[config.mk]
export PLATFORM = asap7
export DESIGN_NAME = forward_unit
export DESIGN_NICKNAME = d
export VERILOG_FILES = /design/src/rtl/forward_unit.sv
export SDC_FILE = /design/constraint.sdc
export NUM_CORES = 1
export LEC_CHECK = 0
export BUFFER_PORTS_ARGS = -buffer_cell BUFx4_ASAP7_75t_R
export CORE_MARGIN = 3
export CORE_UTILIZATION = 47
export CORNER = TC
export CTS_BUF_LIST = BUFx8_ASAP7_75t_R
export DETAILED_ROUTE_END_ITERATION = 10
export PLACE_DENSITY = 0.76
export SYNTH_ARGS = -nofsm -noshare
export SYNTH_HDL_FRONTEND = slang
export SYNTH_SLANG_ARGS = --single-unit
[constraint.sdc]
# times in ps, capacitances in fF
create_clock -name clk -period 330 [get_ports clk]
set_input_delay 33 -clock clk [delete_from_list [all_inputs] [get_ports clk]]
set_output_delay 33 -clock clk [all_outputs]
set_load 2 [all_outputs]
[src/rtl/forward_unit.sv]
// ---------------------------------------------------------------------------
// forward_unit
//   Operand-forwarding detector for the pipelined datapath. Compares the
//   execute-stage source registers (RA, RB) against the write-back
//   destination (WC) and raises out_A / out_B to select the forwarded value
//   over the register-file value. Two saturating event counters record the
//   number of cycles each forward select was asserted.
//
//   Optional build macro:
//     FU_ZERO_REG_EN - register index 0 is hardwired zero. A write to WC == 0
//                      never forwards, and so is never counted.
//
// Parameters
//   REG_W  register-index width (RA, RB, WC)
//   CNT_W  width of each forwarding event counter
//
// Ports
//   clk        in   system clock, rising edge
//   rst        in   synchronous active-high reset (counters only)
//   OP_FU      in   operand-use mask: [1] reads RA, [0] reads RB
//   RA, RB     in   source register indices
//   WC         in   destination index of the writing instruction
//   W_RB       in   register-file write enable of the writing instruction
//   clr_cnt    in   synchronous clear of both counters
//   out_A      out  forward select, operand A (combinational)
//   out_B      out  forward select, operand B (combinational)
//   fwd_cnt_A  out  cycles with out_A = 1, saturating
//   fwd_cnt_B  out  cycles with out_B = 1, saturating
// ---------------------------------------------------------------------------
module forward_unit #(
    parameter int REG_W = 4,
    parameter int CNT_W = 16
) (
    input  logic             clk,
    input  logic             rst,
    input  logic [1:0]       OP_FU,
    input  logic [REG_W-1:0] RA,
    input  logic [REG_W-1:0] RB,
    input  logic [REG_W-1:0] WC,
    input  logic             W_RB,
    input  logic             clr_cnt,
    output logic             out_A,
    output logic             out_B,
    output logic [CNT_W-1:0] fwd_cnt_A,
    output logic [CNT_W-1:0] fwd_cnt_B
);

    localparam logic [CNT_W-1:0] CNT_MAX = '1;

    logic             wc_live;
    logic             fwd_a;
    logic             fwd_b;
    logic [CNT_W-1:0] cnt_a_d, cnt_a_q;
    logic [CNT_W-1:0] cnt_b_d, cnt_b_q;

    // A write-back is only a forwarding source if it actually writes the
    // register file, and (with the zero register) does not target index 0.
    always_comb begin
`ifdef FU_ZERO_REG_EN
        wc_live = W_RB & (WC != '0);
`else
        wc_live = W_RB;
`endif
        fwd_a = OP_FU[1] & wc_live & (RA == WC);
        fwd_b = OP_FU[0] & wc_live & (RB == WC);
    end

    // Clear takes priority over increment; increments stop at CNT_MAX.
    always_comb begin
        cnt_a_d = cnt_a_q;
        cnt_b_d = cnt_b_q;
        if (clr_cnt) begin
            cnt_a_d = '0;
            cnt_b_d = '0;
        end else begin
            if (fwd_a && (cnt_a_q != CNT_MAX)) cnt_a_d = cnt_a_q + 1'b1;
            if (fwd_b && (cnt_b_q != CNT_MAX)) cnt_b_d = cnt_b_q + 1'b1;
        end
    end

    always_ff @(posedge clk) begin
        if (rst) begin
            cnt_a_q <= '0;
            cnt_b_q <= '0;
        end else begin
            cnt_a_q <= cnt_a_d;
            cnt_b_q <= cnt_b_d;
        end
    end

    assign out_A     = fwd_a;
    assign out_B     = fwd_b;
    assign fwd_cnt_A = cnt_a_q;
    assign fwd_cnt_B = cnt_b_q;

endmodule

==> After elaboration in Yosys (flattened, before gate mapping) <==
Index checks and enable logic that the tools add are counted.
{ "word_totals": {"elab_cells": 15, "input_bits": 18, "out_inout_bits": 34, "regBits": 32} }
{ "classes": {"bitwise": 4, "n_eq_ne": 4, "addsub": 2, "reduce_logical": 3} }
{ "ops": {"columns": ["cell", "count"], "rows": [
  ["$add A16 B1 Y16 const B", 2],
  ["$ne A16 B16 Y1 const B", 2],
  ["$eq A4 B4 Y1", 2],
  ["$and A1 B1 Y1", 4],
  ["$logic_and A1 B1 Y1", 2],
  ["$reduce_or A2 Y1", 1]
]} }

==> Depth between registers and ports, before layout <==
Gate-level depths: netlist of the first run.
{ "logic_depth": {"depth_word": 3, "ltp_mapped": 7, "ltp_nobuf": 6} }

==> Least setup slack after synthesis of the first run <==
No wires, ideal clock.
{ "synth_timing": {"path_kind": "register -> register", "start": "register cnt_b_q[2] (netlist: fwd_cnt_B[2])", "end": "register cnt_b_q[15] (netlist: fwd_cnt_B[15])", "slack_ps": -10.9, "setup_ps": 21.3, "t_required_ps": 308.7, "t_arrival_ps": 319.5, "synth_period_minus_slack_ps": 340.9, "path_stages_with_launch": 7, "n_path_buf": 0, "cell_sequence": "DFFHQNx1 OR4x1 OR4x1 OR4x1 OR4x2 OR3x1 AOI21x1"} }
{ "synth_via": {"elab_chain_cells": 2, "word_cells_on_any_way": 3, "classes_between": "add/sub: 1; eq/ne: 1; reduce/logical: 1"} }
{ "synth_rtl": {"columns": ["item", "line", "rtl"], "rows": [
  ["start, declared", "54", "logic [CNT_W-1:0] cnt_b_d, cnt_b_q;"],
  ["start signal, assigned", "87", "cnt_b_q <= cnt_b_d;"],
  ["branches (longest 2 deep; another with $add A16 B1 Y16)", null, null]
]} }
Parallel ways; which one is timed is not known.
A chain may end at the register's enable or synchronous reset.

==> Final worst setup path of the first run <==
{ "layout_timing": {"start": "register cnt_b_q[4] (netlist: fwd_cnt_B[4])", "end": "register cnt_b_q[15] (netlist: fwd_cnt_B[15])"} }
Same word-level chain as after synthesis.

==> results of run 1 <==
## cells by family after synthesis
kind of cell    count (synthesis)  synth area share [%]
buf+inv                        43                  8.69
simple gates                   75                  29.9
compound gates                 27                  13.8
flops                          32                  39.5
xor+xnor                       12                  8.14
## final cells by class
type	count	area, µm²	area share, %
multi-input combinational	114	12.3	38.1
sequential	32	9.33	29.0
timing repair buffer	66	6.52	20.3
inverter	37	1.62	5.03
tap	50	1.46	4.53
clock buffer	5	0.875	2.72
clock inverter	2	0.102	0.317
## sequential cells by signal (all words and copies together) (netlist names)
register / flops
fwd_cnt_A: 16
fwd_cnt_B: 16
## synth_stat cells
cell,count,share of area (%)
INVx1,37,6.8
DFFHQNx1,32,39
AND3x1,15,5.5
XNOR2x2,12,8.1
OR4x1,11,4.7
OR3x1,10,3.7
AND2x2,9,3.3
NAND2x1,9,3.3
OAI21x1,9,4.4
BUFx2,6,1.8
NOR2x1,5,1.8
OR2x2,5,1.8
AOI21x1,4,2.0
OA211x2,4,2.0
OA21x2,4,1.7
AND4x1,3,1.3
AO21x1,2,0.74
NOR3x1,2,1.4
OR5x1,2,0.99
AND3x2,1,0.43
AND5x1,1,0.49
AOI211x1,1,0.74
AOI221x1,1,0.86
AOI22x1,1,0.62
OA222x2,1,0.74
OR2x4,1,0.49
OR4x2,1,0.49
## worst paths after layout
check	startpoint	endpoint	slack, ps	cells past startpoint
max	fwd_cnt_B[4]	fwd_cnt_B[15]	14	6
min	clr_cnt	fwd_cnt_A[15]	36	3
min reg2reg	fwd_cnt_A[15]	fwd_cnt_A[15]	57	1
max reg2reg	fwd_cnt_B[4]	fwd_cnt_B[15]	14	6
## per-stage QoR
stage | area, µm² | instances | worst slack, ps
2_1_floorplan | 23.6 | 189 | -4.56
3_3_place_gp | 31.2 | 299 | 17.1
3_5_place_dp | 31.2 | 299 | 13.3
4_1_cts | 32.2 | 306 | 14.0
5_1_grt | 32.2 | 306 | 5.99
6_report | 32.2 | 306 | 14.3
## power by group
| group | switching (W) | internal [W] |
|---|---|---|
| sequential | 0.0000000459 | 0.000116 |
| combinational | 0.00000620 | 0.00000936 |
| clock | 0.0000398 | 0.0000528 |
## routing by layer
metal / vias to the layer above / part of all wire, % / GRT usage (%)
M3: 101 / 40 / 6.77
M4: 26 / 21 / 4.48
M5: 0 / 5.7 / 1.70
M7: - / 0 / 0
M1: 761 / - / -
M6: 0 / 0 / 0
M2: 904 / 33 / 6.89
## worst min-delay path, cell delays in order
cell and delay (ps):
BUFx4 20, OR2x2 30, AOI21x1 12
==> results.json, run 1 <==
{
  "dr_wl_m4_um": 116,
  "clk_latency_ps": 46,
  "gp_congestion": 0.530,
  "core.rowCount": 25,
  "io_buffers": 51,
  "status": "finished clean",
  "postCtsResizedCells": 0,
  "p_total_w": 0.000224,
  "ys_seq_area_share_pct": 39.5,
  "ys_seq_elements": 32,
  "start_util_pct": 49.9,
  "grt_pass1_vias": 1708,
  "vias_per_cell": 5.86,
  "cts_setup_buffers": 0,
  "grt.total_usage_pct": 3.97,
  "drv_cap": 0,
  "tritoncts": "built",
  "syn_inst": 189,
  "crit_buf_inv": 0,
  "cp.required_ps": 363,
  "endpoint_kind": "flip-flop",
  "rsz0062_at_grt": "false",
  "setup_viol": 0,
  "first_iter_violations": 45,
  "cp_max_fo": 5,
  "hpwl_um": 460,
  "syn-num-nets": 207,
  "hold_class": "primary input to flip-flop",
  "ios": 52,
  "slew_headroom_pct": 48.5,
  "cpLargestDelayFamily": "simple AND/OR/NAND/NOR gates",
  "ir_drop_v": 0.00240,
  "die_h_um": 13.1,
  "drive_gt1_share_pct": 43.0,
  "crit_top_cell": "OR4x1",
  "critical_path.cell_chain": "OR4x1 -> OR4x1 -> OR4x1 -> OR4x2 -> OR3x1 -> AOI21x1",
  "criticalPathCategory": "flip-flop to flip-flop",
  "fin_setup_tns_ps": 0,
  "core_um2": 47.4,
  "synth.distinct_cells": 27,
  "layout_common_cells": "BUFx4, INVx1, DFFHQNx1",
  "n_fill_cell": 276,
  "netlist_area_um2": 23.6,
  "postCtsHoldBufs": 0,
  "dr.pass1.iters": 3,
  "p_leak_nw": 34.8,
  "die_area_um2": 171,
  "area_delta_synth_final_pct": 36.0,
  "clk_path_buf_depth": 2,
  "fin_skew_ps": 1.92,
  "via_count": 1792,
  "clkTransAtPathRegs_ps": 14,
  "routed_wl_um": 542,
  "ant_nets": 0,
  "wire_per_inst_um": 1.77,
  "power_density_nw_per_um2": 6960,
  "final_common_cell": "BUFx4",
  "worstPathArrival_ps": 349,
  "cts_root_buf": "BUFx8",
  "grt_overflow": 0,
  "final-hold-violation-count": 0,
  "startpoint_type": "flip-flop",
  "drcViolationCount": 0,
  "cts_made_buffers": 5,
  "grt_first_pass_wirelength_um": 848,
  "fmax_mhz": 3170,
  "m3WireLength_um": 215,
  "antenna_cells": 0,
  "ys.warnings.count": 1,
  "final_core_util_pct": 67.9,
  "period_needed_ps": 316,
  "die_w_um": 13.1,
  "htree_levels": 2,
  "worstMarginPinSlew_ps": 165,
  "cts_sinks": 32,
  "grt_max_degree": 25,
  "slowest_stage": "OR4x2",
  "nets": 274,
  "drv_slew": 0,
  "critPathMaxStageDelay_ps": 56,
  "drt-m2-wl_um": 178,
  "min_period_over_period_pct": 95.7,
  "syn_avg_cell_area_um2": 0.125,
  "worst_hold_slack_ps": 36.3
}
(Power assumes the default switching activity.)
==> inputs of run 2 (changes only) <==
Settings changed: ABC_AREA set to 1, PLACE_DENSITY 0.76 to 0.73.
==> results.json, run 2 <==
{
  "status": "finished clean",
  "clk_latency_ps": 47,
  "min_to": "fwd_cnt_A[3]",
  "ir_drop_v": 0.00194,
  "syn_inst": 310,
  "ios": 52,
  "drt-m2-wl_um": 293,
  "power_density_nw_per_um2": 5640,
  "ys_top_cells_by_area": "DFFHQNx1, NOR2x1, NAND2x1",
  "ys.warnings.count": 1,
  "cts_root_buf": "BUFx8",
  "die_h_um": 14.9,
  "hold_class": "primary input to flip-flop",
  "start_util_pct": 48.5,
  "antenna_cells": 0,
  "dr.pass1.iters": 3,
  "hp-start": "clr_cnt",
  "netlist_area_um2": 37.1,
  "cts_sinks": 32,
  "clkTransAtPathRegs_ps": 15,
  "ant_nets": 0,
  "core_um2": 76.5,
  "grt_max_degree": 18,
  "synth.distinct_cells": 23,
  "drcViolationCount": 0,
  "grt.total_usage_pct": 4.23,
  "via_count": 2479,
  "ff2ff_path_depth": 8,
  "final-hold-violation-count": 0,
  "p_sw_w": 0.0000552,
  "m3WireLength_um": 334,
  "criticalPathCategory": "flip-flop to flip-flop",
  "syn-num-nets": 328,
  "p_int_w": 0.000199,
  "worstMarginPinSlew_ps": 90.8,
  "dr_wl_m4_um": 107,
  "rsz0062_at_grt": "false",
  "syn_avg_cell_area_um2": 0.120,
  "vias_per_cell": 5.75,
  "first_iter_violations": 34,
  "nets": 384,
  "tritoncts": "built",
  "p_total_w": 0.000254,
  "core.rowCount": 32,
  "ys_seq_area_share_pct": 25.1,
  "grt_first_pass_wirelength_um": 1230,
  "synth_ff_type": "DFFHQNx1",
  "synthTopCellsByCount": "NOR2x1, NAND2x1, INVx1, AOI21x1, DFFHQNx1",
  "fmax_mhz": 3430,
  "grt_pass1_vias": 2488,
  "period_needed_ps": 291,
  "ys_seq_elements": 32,
  "clk_path_buf_depth": 2,
  "p_leak_nw": 43.2,
  "postCtsHoldBufs": 0,
  "regArea_um2": 9.33,
  "cts_setup_buffers": 0,
  "gp_congestion": 0.552,
  "final_area_um2": 45.1,
  "power_frac_comb_pct": 8.4,
  "fin_setup_tns_ps": 0,
  "multi_input_area_um2": 24.9,
  "startpoint": "fwd_cnt_B[0]",
  "place_area_um2": 43.8,
  "worstPathArrival_ps": 334,
  "p_clk_share_pct": 46.0,
  "slew_headroom_pct": 71.6,
  "layout_common_cells": "NOR2x1, BUFx4, NAND2x1",
  "post-synth-top-count-cell": "NOR2x1",
  "min_period_over_period_pct": 88.2,
  "postCtsResizedCells": 0,
  "endpoint_kind": "flip-flop",
  "drv_cap": 0,
  "fin_skew_ps": 2.03,
  "wire_per_inst_um": 1.74,
  "area_delta_synth_final_pct": 21.4,
  "cp_max_fo": 17,
  "rrSetupSlack_ps": 39,
  "synth_top_area_cell": "DFFHQNx1",
  "cp.required_ps": 372,
  "r2r_start": "fwd_cnt_B[0]",
  "synthArstFlopShare_pct": 0,
  "n_fill_cell": 455,
  "drv_slew": 0,
  "startpoint_type": "flip-flop",
  "setup_viol": 0,
  "seqPwrFrac_pct": 45.6,
  "cts_made_buffers": 5,
  "p_sw_share_pct": 21.7,
  "htree_levels": 2,
  "die_w_um": 14.9,
  "drive_gt1_share_pct": 32.7,
  "die_area_um2": 222,
  "synth.top_cell.area_share_pct": 25.1,
  "hpwl_um": 632,
  "routed_wl_um": 752,
  "io_buffers": 51,
  "final_common_cell": "NOR2x1",
  "whs_path_depth": 4,
  "r2r_end": "fwd_cnt_B[14]",
  "grt_overflow": 0
}
==> run 2: cell types whose count changed in the layout (fill, tap and decap cells not counted), sizes merged, moves of 10 or more <==
cell,before,now
NOR2,5,68
NAND2,9,49
AOI21,4,32
XOR2,0,24
OAI21,9,30
AND3,16,2
OR4,12,0
XNOR2,12,1
OR3,10,0
==> run 2: layer usage <==
layer | track usage, % | up-vias | part of all wire [%]
M7 | 0 | - | 0
M6 | 0 | 0 | 0
M5 | 1.12 | 0 | 2.3
M4 | 3.25 | 26 | 14
M3 | 7.82 | 106 | 44
M2 | 8.54 | 1286 | 39
M1 | - | 1061 | -
==> run 2: area by class of cell <==
type	count	share of cell area, %
sequential	32	20.7
multi-input combinational	228	55.2
clock inverter	1	0.162
inverter	39	3.78
tap	64	4.14
timing repair buffer	60	13.3
clock buffer	7	2.72
==> run 2: kinds of logic after synthesis <==
logic type,share of synthesized area (%)
buf+inv,7.81
compound gates,19.7
simple gates,36.6
xor+xnor,10.8
flops,25.1
==> run 2: power groups by stage <==
stage | Combinational (W) | Clock (W) | Sequential, W
after floorplan | 0.0000134 | 0 | 0.000119
after CTS | 0.0000215 | 0.000118 | 0.000116
after detailed placement | 0.0000215 | 0 | 0.000120
final | 0.0000213 | 0.000117 | 0.000116
after global routing | 0.0000224 | 0.000121 | 0.000116
after global placement | 0.0000214 | 0 | 0.000120
==> run 2: worst max path at each step <==
stage          slack [ps]       endpoint  cells after the start
6_report               39  fwd_cnt_B[14]                      8
4_1_cts                38  fwd_cnt_B[14]                      8
3_3_place_gp           42  fwd_cnt_B[14]                      8
2_1_floorplan          70   fwd_cnt_B[0]                      8
5_1_grt                27  fwd_cnt_B[14]                      8
3_5_place_dp           40  fwd_cnt_B[14]                      8
==> run 2: per-stage QoR <==
stage	std cells	util (%)	hold slack [ps]	setup slack (ps)
6_report	431	58.9	36.8	38.8
5_1_grt	431	58.9	39.3	26.8
4_1_cts	431	58.9	36.9	38.5
3_5_place_dp	423	57.2	71.3	40.1
3_3_place_gp	423	57.2	70.6	42.3
2_1_floorplan	310	-	56.7	70.4
==> run 2: critical path: stages, from the launching register on <==
cell and delay (ps):
DFFHQNx1 71, NOR2x2 32, NAND2x2 26, NOR2x2 22, AND2x4 37, NOR2x2 48
INVx1 22, NOR2x1 15, NOR2x1 13
==> inputs of run 3 (changes only) <==
Settings changed: BUFFER_PORTS_ARGS -buffer_cell BUFx4_ASAP7_75t_R to not set, DONT_BUFFER_PORTS set to 1, PLACE_DENSITY 0.73 to 0.67, SLEW_MARGIN set to 20.
==> results.json, run 3 (synthesis results as in run 2) <==
{
  "dr.pass1.iters": 4,
  "core.rowCount": 32,
  "min_period_over_period_pct": 90.3,
  "htree_levels": 2,
  "grt_pass1_vias": 2179,
  "vias_per_cell": 6.12,
  "antenna_cells": 0,
  "criticalPathCategory": "flip-flop to flip-flop",
  "die_w_um": 14.9,
  "grt_overflow": 0,
  "rsz0062_at_grt": "false",
  "fin_ws_ps": 32.1,
  "startpoint_type": "flip-flop",
  "power_density_nw_per_um2": 5930,
  "hpwl_um": 616,
  "tritoncts": "built",
  "clk_path_buf_depth": 2,
  "grt.total_usage_pct": 4.04,
  "hold_class": "primary input to flip-flop",
  "endpoint_kind": "flip-flop",
  "routed_wl_um": 743,
  "fmax_mhz": 3360,
  "status": "finished clean",
  "final-hold-violation-count": 0,
  "drv_cap": 0,
  "drcViolationCount": 0,
  "cts_sinks": 32,
  "grt_max_degree": 18,
  "fin_skew_ps": 2.68,
  "period_needed_ps": 298,
  "area_delta_synth_final_pct": 6.75,
  "fin_setup_tns_ps": 0,
  "clkTransAtPathRegs_ps": 14,
  "die_area_um2": 222,
  "ir_drop_v": 0.00193,
  "worstMarginPinSlew_ps": 92.3,
  "core_um2": 76.5,
  "die_h_um": 14.9,
  "io_buffers": 0,
  "worstPathArrival_ps": 341,
  "p_leak_nw": 32.9,
  "cts_root_buf": "BUFx8",
  "start_util_pct": 48.5,
  "postCtsHoldBufs": 0,
  "gp_congestion": 0.551,
  "cp_max_fo": 17,
  "wire_per_inst_um": 1.96,
  "via_count": 2318,
  "slew_headroom_pct": 71.2,
  "grt_first_pass_wirelength_um": 1150,
  "cts_setup_buffers": 0,
  "ant_nets": 0,
  "drive_gt1_share_pct": 21.0,
  "worst_hold_slack_ps": 12.1,
  "setup_viol": 0,
  "n_fill_cell": 415,
  "drv_slew": 0,
  "ios": 52,
  "cp.required_ps": 373,
  "cts_made_buffers": 5,
  "place_worst_setup_slack_ps": 39.3,
  "postCtsResizedCells": 0,
  "final_common_cell": "NOR2x1",
  "first_iter_violations": 44,
  "clk_latency_ps": 47,
  "nets": 332,
  "layout_common_cells": "NOR2x1, NAND2x1, INVx1"
}
## run 3: cell types whose count changed in the layout (fill, tap and decap cells not counted)
cell and change:
BUFx4 -51, INVx3 -1, BUFx8 -1, INVx1 +2, BUFx3 -1
## run 3: worst paths after layout
path | endpoint | cells after the start | slack, ps | startpoint
max | fwd_cnt_B[14] | 8 | 32 | fwd_cnt_B[0]
min | fwd_cnt_A[3] | 3 | 12 | clr_cnt
max reg2reg | fwd_cnt_B[14] | 8 | 32 | fwd_cnt_B[0]
min reg2reg | fwd_cnt_B[15] | 3 | 82 | fwd_cnt_B[15]
## run 3: routing by layer
layer	vias to the layer above	routed length (µm)	global-route usage, %
M1	957	-	-
M2	1230	287	8.20
M3	104	309	7.06
M4	27	117	3.56
M5	0	28	1.08
M6	0	0	0
M7	-	0	0
## run 3: layout make-up
| cell class | instances | area, µm² | area share, % |
|---|---|---|---|
| Multi-Input combinational cell | 228 | 24.9 | 62.8 |
| Clock buffer | 6 | 1.05 | 2.65 |
| Tap cell | 64 | 1.87 | 4.71 |
| Clock inverter | 2 | 0.0875 | 0.221 |
| Timing Repair Buffer | 8 | 0.700 | 1.77 |
| Sequential cell | 32 | 9.33 | 23.5 |
| Inverter | 39 | 1.71 | 4.30 |
## run 3: power breakdown
| group | leakage [nW] | switching [W] | internal (W) | total, W |
|---|---|---|---|---|
| clock | 1.48 | 0.0000424 | 0.0000627 | 0.000105 |
| combinational | 24.4 | 0.00000881 | 0.00000542 | 0.0000143 |
| sequential | 6.99 | 0.000000255 | 0.000116 | 0.000116 |
| total | 32.9 | 0.0000515 | 0.000184 | 0.000235 |
## run 3: metrics by stage
stage	area [µm²]	cells	utilization [%]	total power, W
2_1_floorplan	37.1	310	-	0.000133
3_3_place_gp	38.5	371	50.3	0.000134
3_5_place_dp	38.5	371	50.3	0.000134
4_1_cts	39.6	379	51.8	0.000237
5_1_grt	39.6	379	51.8	0.000241
6_report	39.6	379	51.8	0.000235
## run 3: critical path: stages (launching register included)
cell,delay [ps]
DFFHQNx1,70
NOR2x2,31
NAND2x2,26
NOR2x2,22
AND2x4,35
NOR2x2,48
INVx1,21
NOR2x1,15
NOR2x1,13
